==> config.mk <==
export PLATFORM = ihp-sg13g2
export DESIGN_NAME = mem_port_arbiter
export DESIGN_NICKNAME = d
export VERILOG_FILES = /design/src/rtl/mem_arb_pkg.sv /design/src/rtl/mem_timeout_ctr.sv /design/src/rtl/mem_port_arbiter.sv
export SDC_FILE = /design/constraint.sdc
export NUM_CORES = 1
export LEC_CHECK = 0
export BUFFER_PORTS_ARGS = -buffer_cell sg13g2_buf_2
export CORE_ASPECT_RATIO = 1.25
export CORE_MARGIN = 24
export CORE_UTILIZATION = 35
export CTS_CLUSTER_DIAMETER = 30
export DETAILED_ROUTE_END_ITERATION = 10
export PLACE_DENSITY = 0.63
export SYNTH_ARGS = -nofsm -noshare
export SYNTH_HDL_FRONTEND = slang
export SYNTH_SLANG_ARGS = --single-unit
==> constraint.sdc <==
create_clock -name clk -period 1.3 [get_ports clk]
set_clock_uncertainty 0.1 [all_clocks]
set_input_delay 0.195 -clock clk [delete_from_list [all_inputs] [get_ports clk]]
set_output_delay 0.195 -clock clk [all_outputs]
set_load 0.05 [all_outputs]
==> src/rtl/mem_arb_pkg.sv <==
// Shared types and constants for the two-port memory arbiter.
// Holds the FSM encoding, the port ids and the data-access legality check.
package mem_arb_pkg;

   typedef enum logic [1:0] {
      IDLE = 2'd0,
      BUSY = 2'd1,
      RESP = 2'd2
   } arb_state_t;

   localparam int   DEFAULT_TIMEOUT = 16;
   localparam logic PORT_IF         = 1'b0;
   localparam logic PORT_D          = 1'b1;

   // A data access is legal when its size is one-hot and naturally aligned.
   function automatic logic size_legal(input logic       is_byte,
                                       input logic       is_half,
                                       input logic       is_word,
                                       input logic [1:0] lsb);
      logic legal;
      legal = 1'b0;
      case ({is_byte, is_half, is_word})
         3'b100:  legal = 1'b1;
         3'b010:  legal = (lsb[0] == 1'b0);
         3'b001:  legal = (lsb == 2'b00);
         default: legal = 1'b0;
      endcase
      return legal;
   endfunction

endpackage

==> src/rtl/mem_timeout_ctr.sv <==
// Counts BUSY cycles; expired is high in the TIMEOUT-th enabled cycle.
// clear has priority so each access starts from zero.
module mem_timeout_ctr #(
   parameter int TIMEOUT = 16
) (
   input  logic clk,
   input  logic rst,
   input  logic clear,
   input  logic enable,
   output logic expired
);

   logic [7:0] count_r;

   // Cycle counter for the access in flight.
   always_ff @(posedge clk or negedge rst) begin
      if (!rst)
         count_r <= 8'd0;
      else if (clear)
         count_r <= 8'd0;
      else if (enable)
         count_r <= count_r + 8'd1;
   end

   assign expired = enable && (count_r == 8'(TIMEOUT - 1));

endmodule

==> src/rtl/mem_port_arbiter.sv <==
// Round-robin arbiter between an instruction-fetch port and a data port
// sharing one single-outstanding memory interface, with a BUSY timeout.
module mem_port_arbiter
   import mem_arb_pkg::*;
#(
   parameter int ADDR_W  = 12,
   parameter int TIMEOUT = DEFAULT_TIMEOUT
) (
   input  logic              clk,
   input  logic              rst,
   input  logic              if_req,
   input  logic [ADDR_W-1:0] if_addr,
   output logic              if_done,
   output logic [31:0]       if_rdata,
   output logic              if_err,
   input  logic              d_req,
   input  logic              d_we,
   input  logic [ADDR_W-1:0] d_addr,
   input  logic              d_byte,
   input  logic              d_half,
   input  logic              d_word,
   input  logic [31:0]       d_wdata,
   output logic              d_done,
   output logic [31:0]       d_rdata,
   output logic              d_err,
   output logic              m_valid,
   output logic [ADDR_W-1:0] m_addr,
   output logic              m_we,
   output logic              m_byte,
   output logic              m_half,
   output logic              m_word,
   output logic [31:0]       m_wdata,
   input  logic              m_ack,
   input  logic [31:0]       m_rdata
);

   localparam logic [ADDR_W-1:0] WORD_MASK = ~(ADDR_W'(3));

   arb_state_t state_r, next_state_s;
   logic       last_grant_r, port_r;
   logic       grant_s, grant_port_s, d_legal_s, expired_s;
   logic       enter_resp_s, resp_port_s, err_s, capture_s, start_busy_s;

   mem_timeout_ctr #(.TIMEOUT(TIMEOUT)) u_timeout (
      .clk     (clk),
      .rst     (rst),
      .clear   (state_r != BUSY),
      .enable  (state_r == BUSY),
      .expired (expired_s)
   );

   // Round-robin pick; only consumed while IDLE.
   always_comb begin
      grant_s   = if_req | d_req;
      d_legal_s = size_legal(d_byte, d_half, d_word, d_addr[1:0]);
      if (if_req && d_req)
         grant_port_s = (last_grant_r == PORT_IF) ? PORT_D : PORT_IF;
      else if (d_req)
         grant_port_s = PORT_D;
      else
         grant_port_s = PORT_IF;
   end

   // FSM state register.
   always_ff @(posedge clk or negedge rst) begin
      if (!rst)
         state_r <= IDLE;
      else
         state_r <= next_state_s;
   end

   // FSM next-state logic; an illegal data request skips the memory entirely.
   always_comb begin
      next_state_s = state_r;
      case (state_r)
         IDLE: begin
            if (grant_s)
               next_state_s = (grant_port_s == PORT_D && !d_legal_s) ? RESP : BUSY;
            else
               next_state_s = IDLE;
         end
         BUSY: begin
            if (m_ack || expired_s)
               next_state_s = RESP;
            else
               next_state_s = BUSY;
         end
         RESP:    next_state_s = IDLE;
         default: next_state_s = IDLE;
      endcase
   end

   // FSM output decode; an ack in the last timeout cycle still counts as success.
   always_comb begin
      start_busy_s = (state_r == IDLE) && (next_state_s == BUSY);
      enter_resp_s = (state_r != RESP) && (next_state_s == RESP);
      resp_port_s  = (state_r == BUSY) ? port_r : grant_port_s;
      capture_s    = (state_r == BUSY) && m_ack;
      if (state_r == IDLE)
         err_s = 1'b1;
      else
         err_s = !m_ack;
   end

   // Completion pulses and memory strobe.
   always_ff @(posedge clk or negedge rst) begin
      if (!rst) begin
         if_done <= 1'b0;
         if_err  <= 1'b0;
         d_done  <= 1'b0;
         d_err   <= 1'b0;
         m_valid <= 1'b0;
      end else begin
         if_done <= enter_resp_s && (resp_port_s == PORT_IF);
         if_err  <= enter_resp_s && (resp_port_s == PORT_IF) && err_s;
         d_done  <= enter_resp_s && (resp_port_s == PORT_D);
         d_err   <= enter_resp_s && (resp_port_s == PORT_D) && err_s;
         m_valid <= (next_state_s == BUSY);
      end
   end

   // Grant bookkeeping and access latch; m_* stay frozen for the whole access.
   always_ff @(posedge clk or negedge rst) begin
      if (!rst) begin
         last_grant_r <= PORT_D;
         port_r       <= PORT_IF;
         m_addr       <= '0;
         m_we         <= 1'b0;
         m_byte       <= 1'b0;
         m_half       <= 1'b0;
         m_word       <= 1'b0;
         m_wdata      <= 32'd0;
      end else begin
         if (state_r == IDLE && grant_s) begin
            last_grant_r <= grant_port_s;
            port_r       <= grant_port_s;
         end
         if (start_busy_s && grant_port_s == PORT_IF) begin
            m_addr  <= if_addr & WORD_MASK;
            m_we    <= 1'b0;
            m_byte  <= 1'b0;
            m_half  <= 1'b0;
            m_word  <= 1'b1;
            m_wdata <= 32'd0;
         end else if (start_busy_s) begin
            m_addr  <= d_addr;
            m_we    <= d_we;
            m_byte  <= d_byte;
            m_half  <= d_half;
            m_word  <= d_word;
            m_wdata <= d_wdata;
         end
      end
   end

   // Read-data capture on a successful ack only.
   always_ff @(posedge clk or negedge rst) begin
      if (!rst) begin
         if_rdata <= 32'd0;
         d_rdata  <= 32'd0;
      end else begin
         if (capture_s && port_r == PORT_IF)
            if_rdata <= m_rdata;
         if (capture_s && port_r == PORT_D)
            d_rdata <= m_rdata;
      end
   end

endmodule

### Word level (Yosys, flattened, before mapping)

Cells that the tools add are included.

| word-level totals | value |
|---|---|
| bits in registers | 129 |
| bits of input ports | 97 |
| output and inout port bits | 117 |

| operators by class | value |
|---|---|
| add/sub/neg operators | 1 |
| equality and inequality tests | 9 |
| mux-type cells | 24 |
| bitwise logic cells | 5 |
| reductions and logical operators | 21 |

Operators by type and width:

| kind | number |
|---|---|
| two-way mux 32 bit | 2 |
| two-way mux 12 bit | 2 |
| two-way mux 8 bit | 2 |
| logical AND 1 bit | 14 |
| two-way mux 1 bit | 13 |
| adder 8 x 1 -> 8 bit (second input constant) | 1 |
| equality test 8 x 4 -> 1 bit (second input constant) | 1 |
| two-way mux 2 bit | 3 |
| equality test 2 x 1 -> 1 bit (second input constant) | 2 |
| zero test 2 bit | 2 |
| NOT 1 bit | 4 |
| one-hot mux 2 bit (2 select lines) | 1 |
| nonzero test 2 bit | 2 |
| equality test 3 x 1 -> 1 bit (second input constant) | 1 |
| equality test 3 x 2 -> 1 bit (second input constant) | 1 |
| equality test 3 bit (second input constant) | 1 |
| one-hot mux 1 bit (3 select lines) | 1 |
| equality test 2 bit (second input constant) | 1 |
| zero test 1 bit | 2 |
| inequality test 2 x 1 -> 1 bit (second input constant) | 1 |
| inequality test 2 bit (second input constant) | 1 |
| logical OR 1 bit | 1 |
| bitwise OR 1 bit | 1 |

### Longest topological paths before layout

Gate-level depths: netlist of run 1.

| depth | value |
|---|---|
| depth in word-level cells | 11 |
| mapped depth | 8 |
| depth with buffers taken out | 5 |

### Hierarchy

Synthesis of run 1 repeated with hierarchy kept, for this count alone.

| second synthesis, totals | value |
|---|---|
| cells, all modules | 381 |
| area, all modules | 9888.5 µm² |

Modules (own cells, without submodules):

| module | times used | cells each | area each (µm²) |
|---|---|---|---|
| mem_port_arbiter | 1 | 342 | 9173.6 |
| mem_timeout_ctr | 1 | 39 | 714.9 |

### Worst setup path before layout of run 1

Ideal clock, no wire load.

| timing path | value |
|---|---|
| path type | register to register |
| start | register state_r[0] |
| end | register d_rdata[10] |
| arrival | 1.090 ns |
| data required time | 1.077 ns |
| setup slack | -0.013 ns |
| cell stages (with the launch flop) | 6 |
| path buffers | 2 |
| period minus slack after synthesis | 1.313 ns |
| cells stage by stage | dfrbpq_1 -> nor2b_1 -> and3_1 -> buf_2 -> buf_8 -> mux2_1 |

| on the way | value |
|---|---|
| cells in the longest elaborated chain, start to end | 3 |

RTL lines:

| what | RTL line | source |
|---|---|---|
| start, declared | mem_port_arbiter.sv:39 | `arb_state_t state_r, next_state_s;` |
| start signal, assigned | mem_port_arbiter.sv:69 | `state_r <= next_state_s;` |
| equality test 2 x 1 -> 1 bit | mem_port_arbiter.sv:98 | `capture_s = (state_r == BUSY) && m_ack;` |
| logical AND 1 bit | mem_port_arbiter.sv:98 |  |
| logical AND 1 bit | mem_port_arbiter.sv:164 | `if (capture_s && port_r == PORT_D)` |
| end signal, assigned | mem_port_arbiter.sv:165 | `d_rdata <= m_rdata;` |
| end, declared | mem_port_arbiter.sv:24 | `output logic [31:0] d_rdata,` |

No other way between the ends.
A chain may end at the register's enable or synchronous reset.

### Final worst setup path of run 1

| timing path | value |
|---|---|
| start | input d_addr[0] |
| end | register if_err |

| on the way | value |
|---|---|
| cells in the longest elaborated chain, start to end | 11 |
| elaborated cells on any way between the ends | 12 |
| those cells by class | eq/ne: 1; mux: 4; bitwise: 1; reduce/logical: 6 |

RTL lines:

| what | RTL line | source |
|---|---|---|
| start, declared | mem_port_arbiter.sv:18 | `input logic [ADDR_W-1:0] d_addr,` |
| zero test 2 bit / NOT 1 bit (equally long branches) | mem_arb_pkg.sv:25, mem_arb_pkg.sv:24 |  |
| one-hot mux 1 bit (3 select lines) * | mem_arb_pkg.sv:22 | `case ({is_byte, is_half, is_word})` |
| zero test 1 bit * | mem_port_arbiter.sv:78 | `next_state_s = (grant_port_s == PORT_D && !d_legal_s) ? RESP : BUSY;` |
| logical AND 1 bit * | mem_port_arbiter.sv:78 |  |
| two-way mux 2 bit * | mem_port_arbiter.sv:78 |  |
| two-way mux 2 bit * | mem_port_arbiter.sv:77 | `if (grant_s)` |
| one-hot mux 2 bit (2 select lines) * | mem_port_arbiter.sv:75 | `case (state_r)` |
| equality test 2 bit * | mem_port_arbiter.sv:96 | `enter_resp_s = (state_r != RESP) && (next_state_s == RESP);` |
| logical AND 1 bit * | mem_port_arbiter.sv:96 |  |
| logical AND 1 bit * (2 in a row) | mem_port_arbiter.sv:115 | `if_err <= enter_resp_s && (resp_port_s == PORT_IF) && err_s;` |
| end signal, assigned | mem_port_arbiter.sv:115 |  |
| end, declared | mem_port_arbiter.sv:15 | `output logic if_err,` |

Every way passes the cells marked *; elsewhere a longest branch is shown, timed or not.

==> results.txt, run 1 <==
first-pass GRT wire length -> 36,300 um
nets -> 842
# diodes -> 0
gpl congestion -> 0.592
slew of the pin with the lowest slew margin -> 0.316 ns
R2R Setup Slk -> 0.09 ns
Clock Latency Late Sink -> 0.36 ns
Net Sw Power -> 6.19 mW
hold path startpoint -> d_wdata[18]
top routing layer in use -> Metal4
die area -> 46,400 sq um
footprint of the multi-input gates -> 3140 sq um
Metal4 wire length -> 325 um
Finish-stage setup viols -> 0
#FFs+latches synth -> 128
CORE AREA -> 27,100 sq um
worst min path class -> input port to flip-flop
Pint -> 14.1 mW
WL Metal2 -> 12,700 um
pwr dens -> 1380 nW/um^2
Die Height -> 235 um
DR vias -> 4,053
Setup CP Type -> input port to flip-flop
I/O pins -> 214
synth warn -> 1
RSZ-0062 raised after global routing -> no
GRT overflow -> 0
vias in the first global route -> 4,676
Setup crit end kind -> flip-flop
syn_nets -> 463
Tmin final -> 1.23 ns
CP arrival -> 1.36 ns
part of the power in the clock network -> 25.0%
worst path required time -> 1.43 ns
failing checks -> max-fanout violations
crit path cell chain -> dlygate4sd3_1, buf_2, nor2_1, a221oi_1, buf_1, buf_1, a221oi_1, nor3_1
final WL -> 23,900 um
DPL Wire Length -> 18,400 um
routed vias/inst -> 5.45
pins over their fanout limit -> 1
top cell type's share of synthesized area -> 64.2%
Critical Path Max Stage Delay -> 0.37 ns
Reg2Reg Launch Point -> last_grant_r$_DFFE_PN1P_
DIE WIDTH -> 197 um
All-Layer GR Usage -> 7.03%
Main synth FF type -> dfrbpq_1
sequential group share of total power -> 41.2%
P&R area growth vs syn -> 50.5%
Worst-path clk slew -> 0.03 ns
synth top area cells -> dfrbpq_1, mux2_1, and2_1
syn avg cell area -> 26.7 sq um
Critical-path top delay cell -> dlygate4sd3_1
post-synth top area cell -> dfrbpq_1
Worst Hold Path EP -> m_wdata[18]$_DFFE_PN0P_
# Taps -> 0
DP Area -> 12,100 sq um
worst r2r path cells -> 7
initial antenna violation count -> 0
total CTS buffers -> 49
crit path max fanout -> 5
maximum vdd ir drop -> 14.9 mV
root buffer cell -> buf_8
Fin. Hold Viols -> 0
most frequent cells after synthesis -> dfrbpq_1, mux2_1, and2_1
Switching Share -> 30.5%
slew margin rel. -> 87.4%
Max-cap violations -> 0
status -> complete, but fails checks
Mapped Cells -> 366
H-tree Lvls -> 5
period utilisation layout -> 94.6%
clock sinks -> 128
Synth cell types -> 27
worst r2r dst -> m_addr[1]$_DFFE_PN0P_
Metal3 wire len -> 10,900 um
Initial Util -> 36.1%
pin count of the biggest net entering global routing -> 17
Reg area -> 6270 sq um
Seq/Total Area, Yosys -> 64.2%
hold depth -> 3
final instance area -> 14,700 sq um
Startpoint Class -> input port
CTS tree -> built
Pleak -> 929 nW
Initial DRT Pass Iterations -> 4
CTS Buffer Depth -> 3
Iter 0 DRT Violations -> 142
cell row count -> 48
# fillers -> 1,363
fmax -> 0.813 GHz
layout cell share with drive strength beyond 1 -> 41.0%
Synth Cell Area -> 9770 sq um
Max Slew Vio Count -> 0
DRC violations left -> 0
per-cell routed wire length -> 32.2 um
# port buffers -> 211
Final ANT Viol Nets -> 0
most instantiated library cell after synthesis -> dfrbpq_1
Fin Hold WS -> 0.0201 ns
setup TNS -> 0 ns
Gate power share -> 33.9%
## worst max-delay path, delay by kind of cell
kind                   cells  cell delay [ns]
AO/OA/AOI/OAI              2             0.38
buffers and inverters      4             0.61
AND/OR/NAND/NOR            2             0.17
## metrics by stage
stage          setup slack [ns]  power [mW]  instances  util, %
4_1_cts                  0.0349        20.4        740     54.1
5_1_grt                  0.0211        21.1        743     54.3
3_5_place_dp            -0.0557        15.2        626     44.6
2_1_floorplan            0.0358        13.0        366        -
6_report                 0.0706        20.3        743     54.3
3_3_place_gp            -0.0222        15.1        626     44.6
## power groups by stage
stage / logic [mW] / clock network [mW] / registers, mW
floorplan: 2.04 / 0 / 10.9
global placement: 6.71 / 0 / 8.35
detailed placement: 6.78 / 0 / 8.38
CTS: 6.93 / 5.14 / 8.37
global route: 7.22 / 5.35 / 8.52
finish: 6.87 / 5.07 / 8.36
## flip-flops by register name, summed over array words and instances, names as in the netlist, 2 cells and up
signal / flops
m_wdata: 32
if_rdata: 32
d_rdata: 32
u_timeout.count_r: 8
m_addr: 12
state_r: 2
## what timing repair did
action | CTS | global route
hold endpoints to repair | 96 | 2
setup buffers | 0 | 1
resized for setup | 0 | 2
setup endpoints to repair | 0 | 40
hold buffers | 65 | 2
## cell type report
type | count | share of cell area [%]
timing repair buffer | 348 | 25.6
sequential | 128 | 42.7
clock buffer | 49 | 10.2
multi-input combinational | 215 | 21.4
inverter | 3 | 0.111
## worst max path at each step
stage | startpoint | to | slack (ns) | depth (start not counted)
after floorplan | state_r[0]$_DFF_PN0_ | d_rdata[10]$_DFFE_PN0P_ | 0.04 | 5
after global placement | d_half | m_wdata[5]$_DFFE_PN0P_ | -0.02 | 8
after detailed placement | d_half | m_addr[1]$_DFFE_PN0P_ | -0.06 | 8
after CTS | last_grant_r$_DFFE_PN1P_ | m_addr[1]$_DFFE_PN0P_ | 0.03 | 7
after global routing | last_grant_r$_DFFE_PN1P_ | m_wdata[30]$_DFFE_PN0P_ | 0.02 | 7
final | d_addr[0] | if_err$_DFF_PN0_ | 0.07 | 8
## kinds of logic (layout without fill, tap and decap cells)
| group | count (synthesis) | count (layout) | synth area share, % |
|---|---|---|---|
| AND/OR/NAND/NOR | 78 | 78 | 7.11 |
| buffers and inverters | 23 | 400 | 3.79 |
| AO/OA/AOI/OAI | 6 | 6 | 0.669 |
| flip-flops | 128 | 128 | 64.2 |
| XOR/XNOR | 7 | 7 | 1.04 |
| multiplexers | 124 | 124 | 23.2 |
## layer usage
| layer | track usage [%] | vias to the layer above |
|---|---|---|
| Metal5 | 0 | - |
| Metal4 | 0.258 | 0 |
| Metal3 | 11.6 | 34 |
| Metal2 | 16.9 | 1894 |
| Metal1 | - | 2125 |
## layout by cell type, fill, tap and decap left out
master / instances
a221oi_1: 2
buf_8: 43
nand2_2: 1
nor3_2: 1
dfrbpq_1: 128
nor2_1: 15
and3_1: 2
nor4_1: 1
inv_1: 3
xnor2_1: 3
nor2b_1: 2
nand2b_1: 3
and2_1: 38
nand2b_2: 1
mux2_1: 115
a21oi_1: 1
o21ai_1: 3
nand4_1: 1
buf_1: 41
buf_2: 226
mux2_2: 9
nand3_1: 3
dlygate4sd3_1: 67
nand2_1: 5
buf_4: 3
nor3_1: 1
nor2b_2: 2
buf_16: 17
xor2_1: 4
nor2_2: 2
(Power assumes the default switching activity.)
==> inputs of run 2 (changes only) <==
--- a/config.mk
+++ b/config.mk
@@ -7,11 +7,11 @@
 export LEC_CHECK = 0
 export BUFFER_PORTS_ARGS = -buffer_cell sg13g2_buf_2
 export CORE_ASPECT_RATIO = 1.25
-export CORE_MARGIN = 24
 export CORE_UTILIZATION = 35
 export CTS_CLUSTER_DIAMETER = 30
 export DETAILED_ROUTE_END_ITERATION = 10
 export PLACE_DENSITY = 0.63
 export SYNTH_ARGS = -nofsm -noshare
 export SYNTH_HDL_FRONTEND = slang
+export SYNTH_HIERARCHICAL = 1
 export SYNTH_SLANG_ARGS = --single-unit
==> run 2 against run 1 <==
The flow still finishes with violations (max-fanout violations). Global-route usage is 0.27 points higher. Synthesized area is 1.2% higher. Fmax is 2.6% lower.
==> results.txt, run 2 <==
status -> complete, but fails checks
failing checks -> max-fanout violations
Initial DRT Pass Iterations -> 4
pins over their fanout limit -> 1
Clock Latency Late Sink -> 0.36 ns
top routing layer in use -> Metal4
top cell type's share of synthesized area -> 63.4%
commonest non-fill, non-tap cells in the layout -> buf_2, dfrbpq_1, mux2_1
DIE WIDTH -> 185 um
Max Slew Vio Count -> 0
cell row count -> 49
CP arrival -> 1.40 ns
WL Metal2 -> 11,700 um
post-synth top area cell -> dfrbpq_1
worst path bufs/invs -> 2
per-cell routed wire length -> 29.5 um
Metal4 wire length -> 141 um
Metal3 wire len -> 10,700 um
worst min path class -> input port to async pin
CTS Buffer Depth -> 3
#FFs+latches synth -> 128
Synth cell types -> 31
Finish-stage setup viols -> 0
pin count of the biggest net entering global routing -> 17
gpl congestion -> 0.619
vias in the first global route -> 4,703
P&R area growth vs syn -> 51.7%
Net Sw Power -> 5.85 mW
part of the power in the clock network -> 25.9%
final instance area -> 15,000 sq um
most instantiated library cell after synthesis -> dfrbpq_1
DP Area -> 12,200 sq um
initial antenna violation count -> 0
Seq/Total Area, Yosys -> 63.4%
DR vias -> 4,181
Pint -> 13.7 mW
most common cell after layout, fill and taps aside -> buf_2
# port buffers -> 211
crit path cell chain -> inv_2, nand2_2, inv_2, nand4_1, nor3_2, or2_1, o21ai_1, a21o_2, a21oi_2
pwr dens -> 1310 nW/um^2
crit path from -> state_r[1]$_DFF_PN0_
Critical-path top delay cell -> dfrbpq_1
R2R Setup Slk -> 0.04 ns
Setup CP Type -> flip-flop to flip-flop
clock sinks -> 128
# fillers -> 1,366
worst r2r path cells -> 9
biggest regs -> d_rdata x32, if_rdata x32, m_wdata x32
final WL -> 22,600 um
GRT overflow -> 0
I/O pins -> 214
total CTS buffers -> 49
Final ANT Viol Nets -> 0
# diodes -> 0
worst r2r dst -> d_err$_DFF_PN0_
CTS tree -> built
worst path required time -> 1.43 ns
Reg2Reg Launch Point -> state_r[1]$_DFF_PN0_
Initial Util -> 35.6%
Gate power share -> 32.5%
synth warn -> 4
slew margin rel. -> 91.0%
Switching Share -> 29.9%
fmax -> 0.792 GHz
Synth Cell Area -> 9890 sq um
first-pass GRT wire length -> 34,100 um
Critical Path Max Stage Delay -> 0.19 ns
die area -> 41,300 sq um
nets -> 864
Fin. Hold Viols -> 0
Critical Path Stages -> 9
Fin Hold WS -> 0.0158 ns
Main synth FF type -> dfrbpq_1
Iter 0 DRT Violations -> 184
H-tree Lvls -> 5
crit path max fanout -> 5
syn avg cell area -> 26.0 sq um
All-Layer GR Usage -> 7.30%
Setup crit end kind -> flip-flop
sequential group share of total power -> 41.6%
# Taps -> 0
syn_nets -> 478
Max-cap violations -> 0
slew of the pin with the lowest slew margin -> 0.226 ns
layout cell share with drive strength beyond 1 -> 39.3%
period utilisation layout -> 97.1%
crit path to -> d_err$_DFF_PN0_
Startpoint Class -> flip-flop
Tmin final -> 1.26 ns
Die Height -> 223 um
DPL Wire Length -> 16,600 um
synth top area cells -> dfrbpq_1, mux2_1, and2_1
Crit path max-delay family -> simple AND/OR/NAND/NOR gates
maximum vdd ir drop -> 9.96 mV
root buffer cell -> buf_8
Worst-path clk slew -> 0.02 ns
most frequent cells after synthesis -> dfrbpq_1, mux2_1, and2_1
most used cell, CP -> inv_2
Pleak -> 961 nW
DRC violations left -> 0
routed vias/inst -> 5.46
Mapped Cells -> 381
CORE AREA -> 27,700 sq um
run 2: stage by stage:
step / setup TNS (ns) / total power, mW / setup slack [ns] / std cells / utilization (%)
floorplan: -0.264 / 12.5 / -0.0681 / 381 / -
global placement: 0 / 14.3 / 0.0112 / 635 / 43.8
detailed placement: 0 / 14.3 / 0.0165 / 636 / 43.9
CTS: 0 / 19.6 / 0.0184 / 755 / 53.4
global route: -0.193 / 20.3 / -0.0481 / 766 / 54.1
finish: 0 / 19.6 / 0.0375 / 766 / 54.1
run 2: repair_timing:
action                                 in CTS  in global routing
hold buffers                               69                  7
endpoints found under the hold margin     102                  5
resized for setup                           0                 10
setup buffers                               0                  5
setup endpoints to repair                   0                 45
run 2: cell families (layout without fill, tap and decap cells):
kind of cell | count (synthesis) | after routing | synth area share, %
mux | 123 | 123 | 22.6
buf+inv | 28 | 413 | 4.13
flops | 128 | 128 | 63.4
xor+xnor | 4 | 4 | 0.587
simple gates | 79 | 79 | 7.39
compound gates | 19 | 19 | 1.91
run 2: how the worst min path moves through the flow:
stage / start / end / slack [ns] / cells past startpoint
global placement: last_grant_r$_DFFE_PN1P_ / last_grant_r$_DFFE_PN1P_ / 0.20 / 1
CTS: d_addr[1] / m_addr[1]$_DFFE_PN0P_ / 0.0005 / 3
global route: if_addr[3] / m_addr[3]$_DFFE_PN0P_ / -0.003 / 3
finish: rst / m_wdata[28]$_DFFE_PN0P_ / 0.02 / 1
detailed placement: d_rdata[17]$_DFFE_PN0P_ / d_rdata[17]$_DFFE_PN0P_ / 0.21 / 1
floorplan: last_grant_r$_DFFE_PN1P_ / last_grant_r$_DFFE_PN1P_ / 0.18 / 1
run 2: area by class of cell:
type / count / area, sq um / share of cell area [%]
inverter: 8 / 47.2 / 0.315
sequential: 128 / 6270 / 41.8
multi-input combinational: 225 / 3230 / 21.5
clock buffer: 50 / 1510 / 10.1
timing repair buffer: 355 / 3940 / 26.2
run 2: routing by layer:
metal | track usage, % | vias to the layer above
Metal4 | 0 | 0
Metal1 | - | 2213
Metal5 | 0 | -
Metal2 | 17.4 | 1934
Metal3 | 12.3 | 34
run 2: power groups by stage:
stage | Combinational, mW | Clock, mW | Sequential, mW
floorplan | 1.90 | 0 | 10.6
global placement | 6.11 | 0 | 8.16
detailed placement | 6.17 | 0 | 8.18
global route | 6.65 | 5.34 | 8.30
CTS | 6.30 | 5.15 | 8.16
finish | 6.36 | 5.07 | 8.15
==> inputs of run 3 (changes only) <==
--- a/config.mk
+++ b/config.mk
@@ -10,7 +10,7 @@
 export CORE_UTILIZATION = 35
 export CTS_CLUSTER_DIAMETER = 30
 export DETAILED_ROUTE_END_ITERATION = 10
-export PLACE_DENSITY = 0.63
+export PLACE_DENSITY = 0.65
 export SYNTH_ARGS = -nofsm -noshare
 export SYNTH_HDL_FRONTEND = slang
 export SYNTH_HIERARCHICAL = 1
==> constraint.sdc (replaced) <==
create_clock -name clk -period 1 [get_ports clk]
set_clock_uncertainty 0.1 [all_clocks]
set_input_delay 0.15 -clock clk [delete_from_list [all_inputs] [get_ports clk]]
set_output_delay 0.15 -clock clk [all_outputs]
set_load 0.02 [all_outputs]
==> run 3 against run 2 <==
The run ends with max-fanout violations, negative setup slack unresolved. Sequential share of layout area decreased by 3.7 points. First-iteration DRC count decreased by 29%. Power increased by 26%. Utilization increased by 5.3 points. Largest cell class unchanged. Sequential power increased by 30%. Critical path type unchanged. Combinational power increased by 17%. Via count increased by 5.8%.
==> results.txt, run 3 (same netlist as run 2, synthesis figures left out) <==
status -> complete, but fails checks
failing checks -> max-fanout violations, negative setup slack
layout cell share with drive strength beyond 1 -> 41.6%
Finish-stage setup viols -> 123
slew margin rel. -> 90.8%
DPL Wire Length -> 17,300 um
worst min path class -> input port to flip-flop
Die Height -> 223 um
Max-cap violations -> 0
Worst-path clk slew -> 0.02 ns
root buffer cell -> buf_8
Pleak -> 908 nW
WL Metal2 -> 13,400 um
CP arrival -> 1.36 ns
slew of the pin with the lowest slew margin -> 0.230 ns
Fin Hold WS -> 0.0289 ns
Final ANT Viol Nets -> 0
# Taps -> 0
per-cell routed wire length -> 29.4 um
fmax -> 0.821 GHz
All-Layer GR Usage -> 7.75%
Metal3 wire len -> 10,600 um
die area -> 41,300 sq um
final WL -> 24,300 um
Iter 0 DRT Violations -> 130
total CTS buffers -> 49
Reg area -> 6280 sq um
CTS Buffer Depth -> 3
worst path required time -> 1.14 ns
crit path max fanout -> 5
Fin. Hold Viols -> 0
H-tree Lvls -> 5
DR vias -> 4,425
maximum vdd ir drop -> 11.4 mV
Initial Util -> 35.6%
DP Area -> 12,600 sq um
biggest regs -> d_rdata x32, if_rdata x32, m_wdata x32
P&R area growth vs syn -> 66.5%
GRT overflow -> 0
Tmin final -> 1.22 ns
cell row count -> 49
routed vias/inst -> 5.35
RSZ-0062 raised after global routing -> yes
I/O pins -> 214
Initial DRT Pass Iterations -> 4
first-pass GRT wire length -> 36,200 um
Setup WS post-layout -> -0.218 ns
Setup crit end kind -> flip-flop
vias in the first global route -> 4,883
pins over their fanout limit -> 1
Startpoint Class -> flip-flop
CTS tree -> built
footprint of the multi-input gates -> 3250 sq um
nets -> 924
# diodes -> 0
DRC violations left -> 0
gpl congestion -> 0.586
clock sinks -> 128
Clock Latency Late Sink -> 0.36 ns
pin count of the biggest net entering global routing -> 17
commonest non-fill, non-tap cells in the layout -> buf_2, mux2_1, dfrbpq_1
Post-Place Setup Slack -> -0.258 ns
Setup CP Type -> flip-flop to flip-flop
most common cell after layout, fill and taps aside -> buf_2
# port buffers -> 211
# fillers -> 1,279
final instance area -> 16,500 sq um
Metal4 wire length -> 263 um
CORE AREA -> 27,700 sq um
initial antenna violation count -> 0
pwr dens -> 1500 nW/um^2
DIE WIDTH -> 185 um
period utilisation layout -> 122%
Max Slew Vio Count -> 0
## run 3: cell count changes in the layout (fill, tap and decap cells not counted), moves of 5 or more
cell | before | now
buf_8 | 48 | 66
buf_1 | 39 | 51
buf_16 | 16 | 30
dfrbpq_1 | 127 | 122
dlygate4sd3_1 | 75 | 93
dfrbpq_2 | 1 | 6
## run 3: metal layers
metal	vias up	share of wire, %	GRT usage, %
Metal5	-	0	0
Metal3	46	44	12.1
Metal4	0	1.1	0
Metal1	2327	-	-
Metal2	2052	55	19.7
## run 3: stage by stage
stage	power, mW	TNS [ns]	utilization [%]	cells
6_report	24.7	-14.86	59.3	827
5_1_grt	25.7	-25.00	59.3	827
4_1_cts	24.4	-16.77	58.2	825
3_5_place_dp	16.9	-20.20	45.6	668
3_3_place_gp	16.7	-17.02	45.5	666
2_1_floorplan	14.3	-13.45	-	381
## run 3: final timing paths
check / start / endpoint / slack, ns / cells past startpoint
worst max register to register: state_r[1]$_DFF_PN0_ / d_done$_DFF_PN0_ / -0.22 / 9
min in group asynchronous: rst / m_wdata[28]$_DFFE_PN0P_ / 0.30 / 2
max in group asynchronous: rst / d_rdata[14]$_DFFE_PN0P_ / 0.06 / 5
worst min register to register: m_addr[6]$_DFFE_PN0P_ / m_addr[6]$_DFFE_PN0P_ / 0.21 / 1
worst min-delay path: d_req / port_r$_DFFE_PN0P_ / 0.03 / 5
worst max-delay path: state_r[1]$_DFF_PN0_ / d_done$_DFF_PN0_ / -0.22 / 9
## run 3: where the power goes
| part | switching, mW | internal [mW] |
|---|---|---|
| Combinational | 3.20 | 4.27 |
| Sequential | 0.756 | 9.86 |
| Clock | 1.88 | 4.75 |
| Total | 5.84 | 18.9 |
## run 3: critical path: stages, from the launching register on
cell and delay [ns]:
dfrbpq_2 0.18, inv_2 0.03, nand2_2 0.06, inv_2 0.04
nand4_1 0.14, nor3_2 0.10, or2_1 0.12, o21ai_1 0.08
a21o_2 0.18, nor2b_1 0.07
## run 3: final cells by class
cell class                 count  share of cell area (%)
sequential                   128                    38.2
timing repair buffer         415                    32.6
clock buffer                  51                    9.23
inverter                       8                   0.298
multi-input combinational    225                    19.8
## run 3: repair_timing
item                       CTS  global route
pin swaps                    7            10
cloned                       0             0
setup endpoints to repair  123           131
hold buffers                91             2
hold endpoints to repair   112             2
setup buffers               17             9
resized for setup           37            37
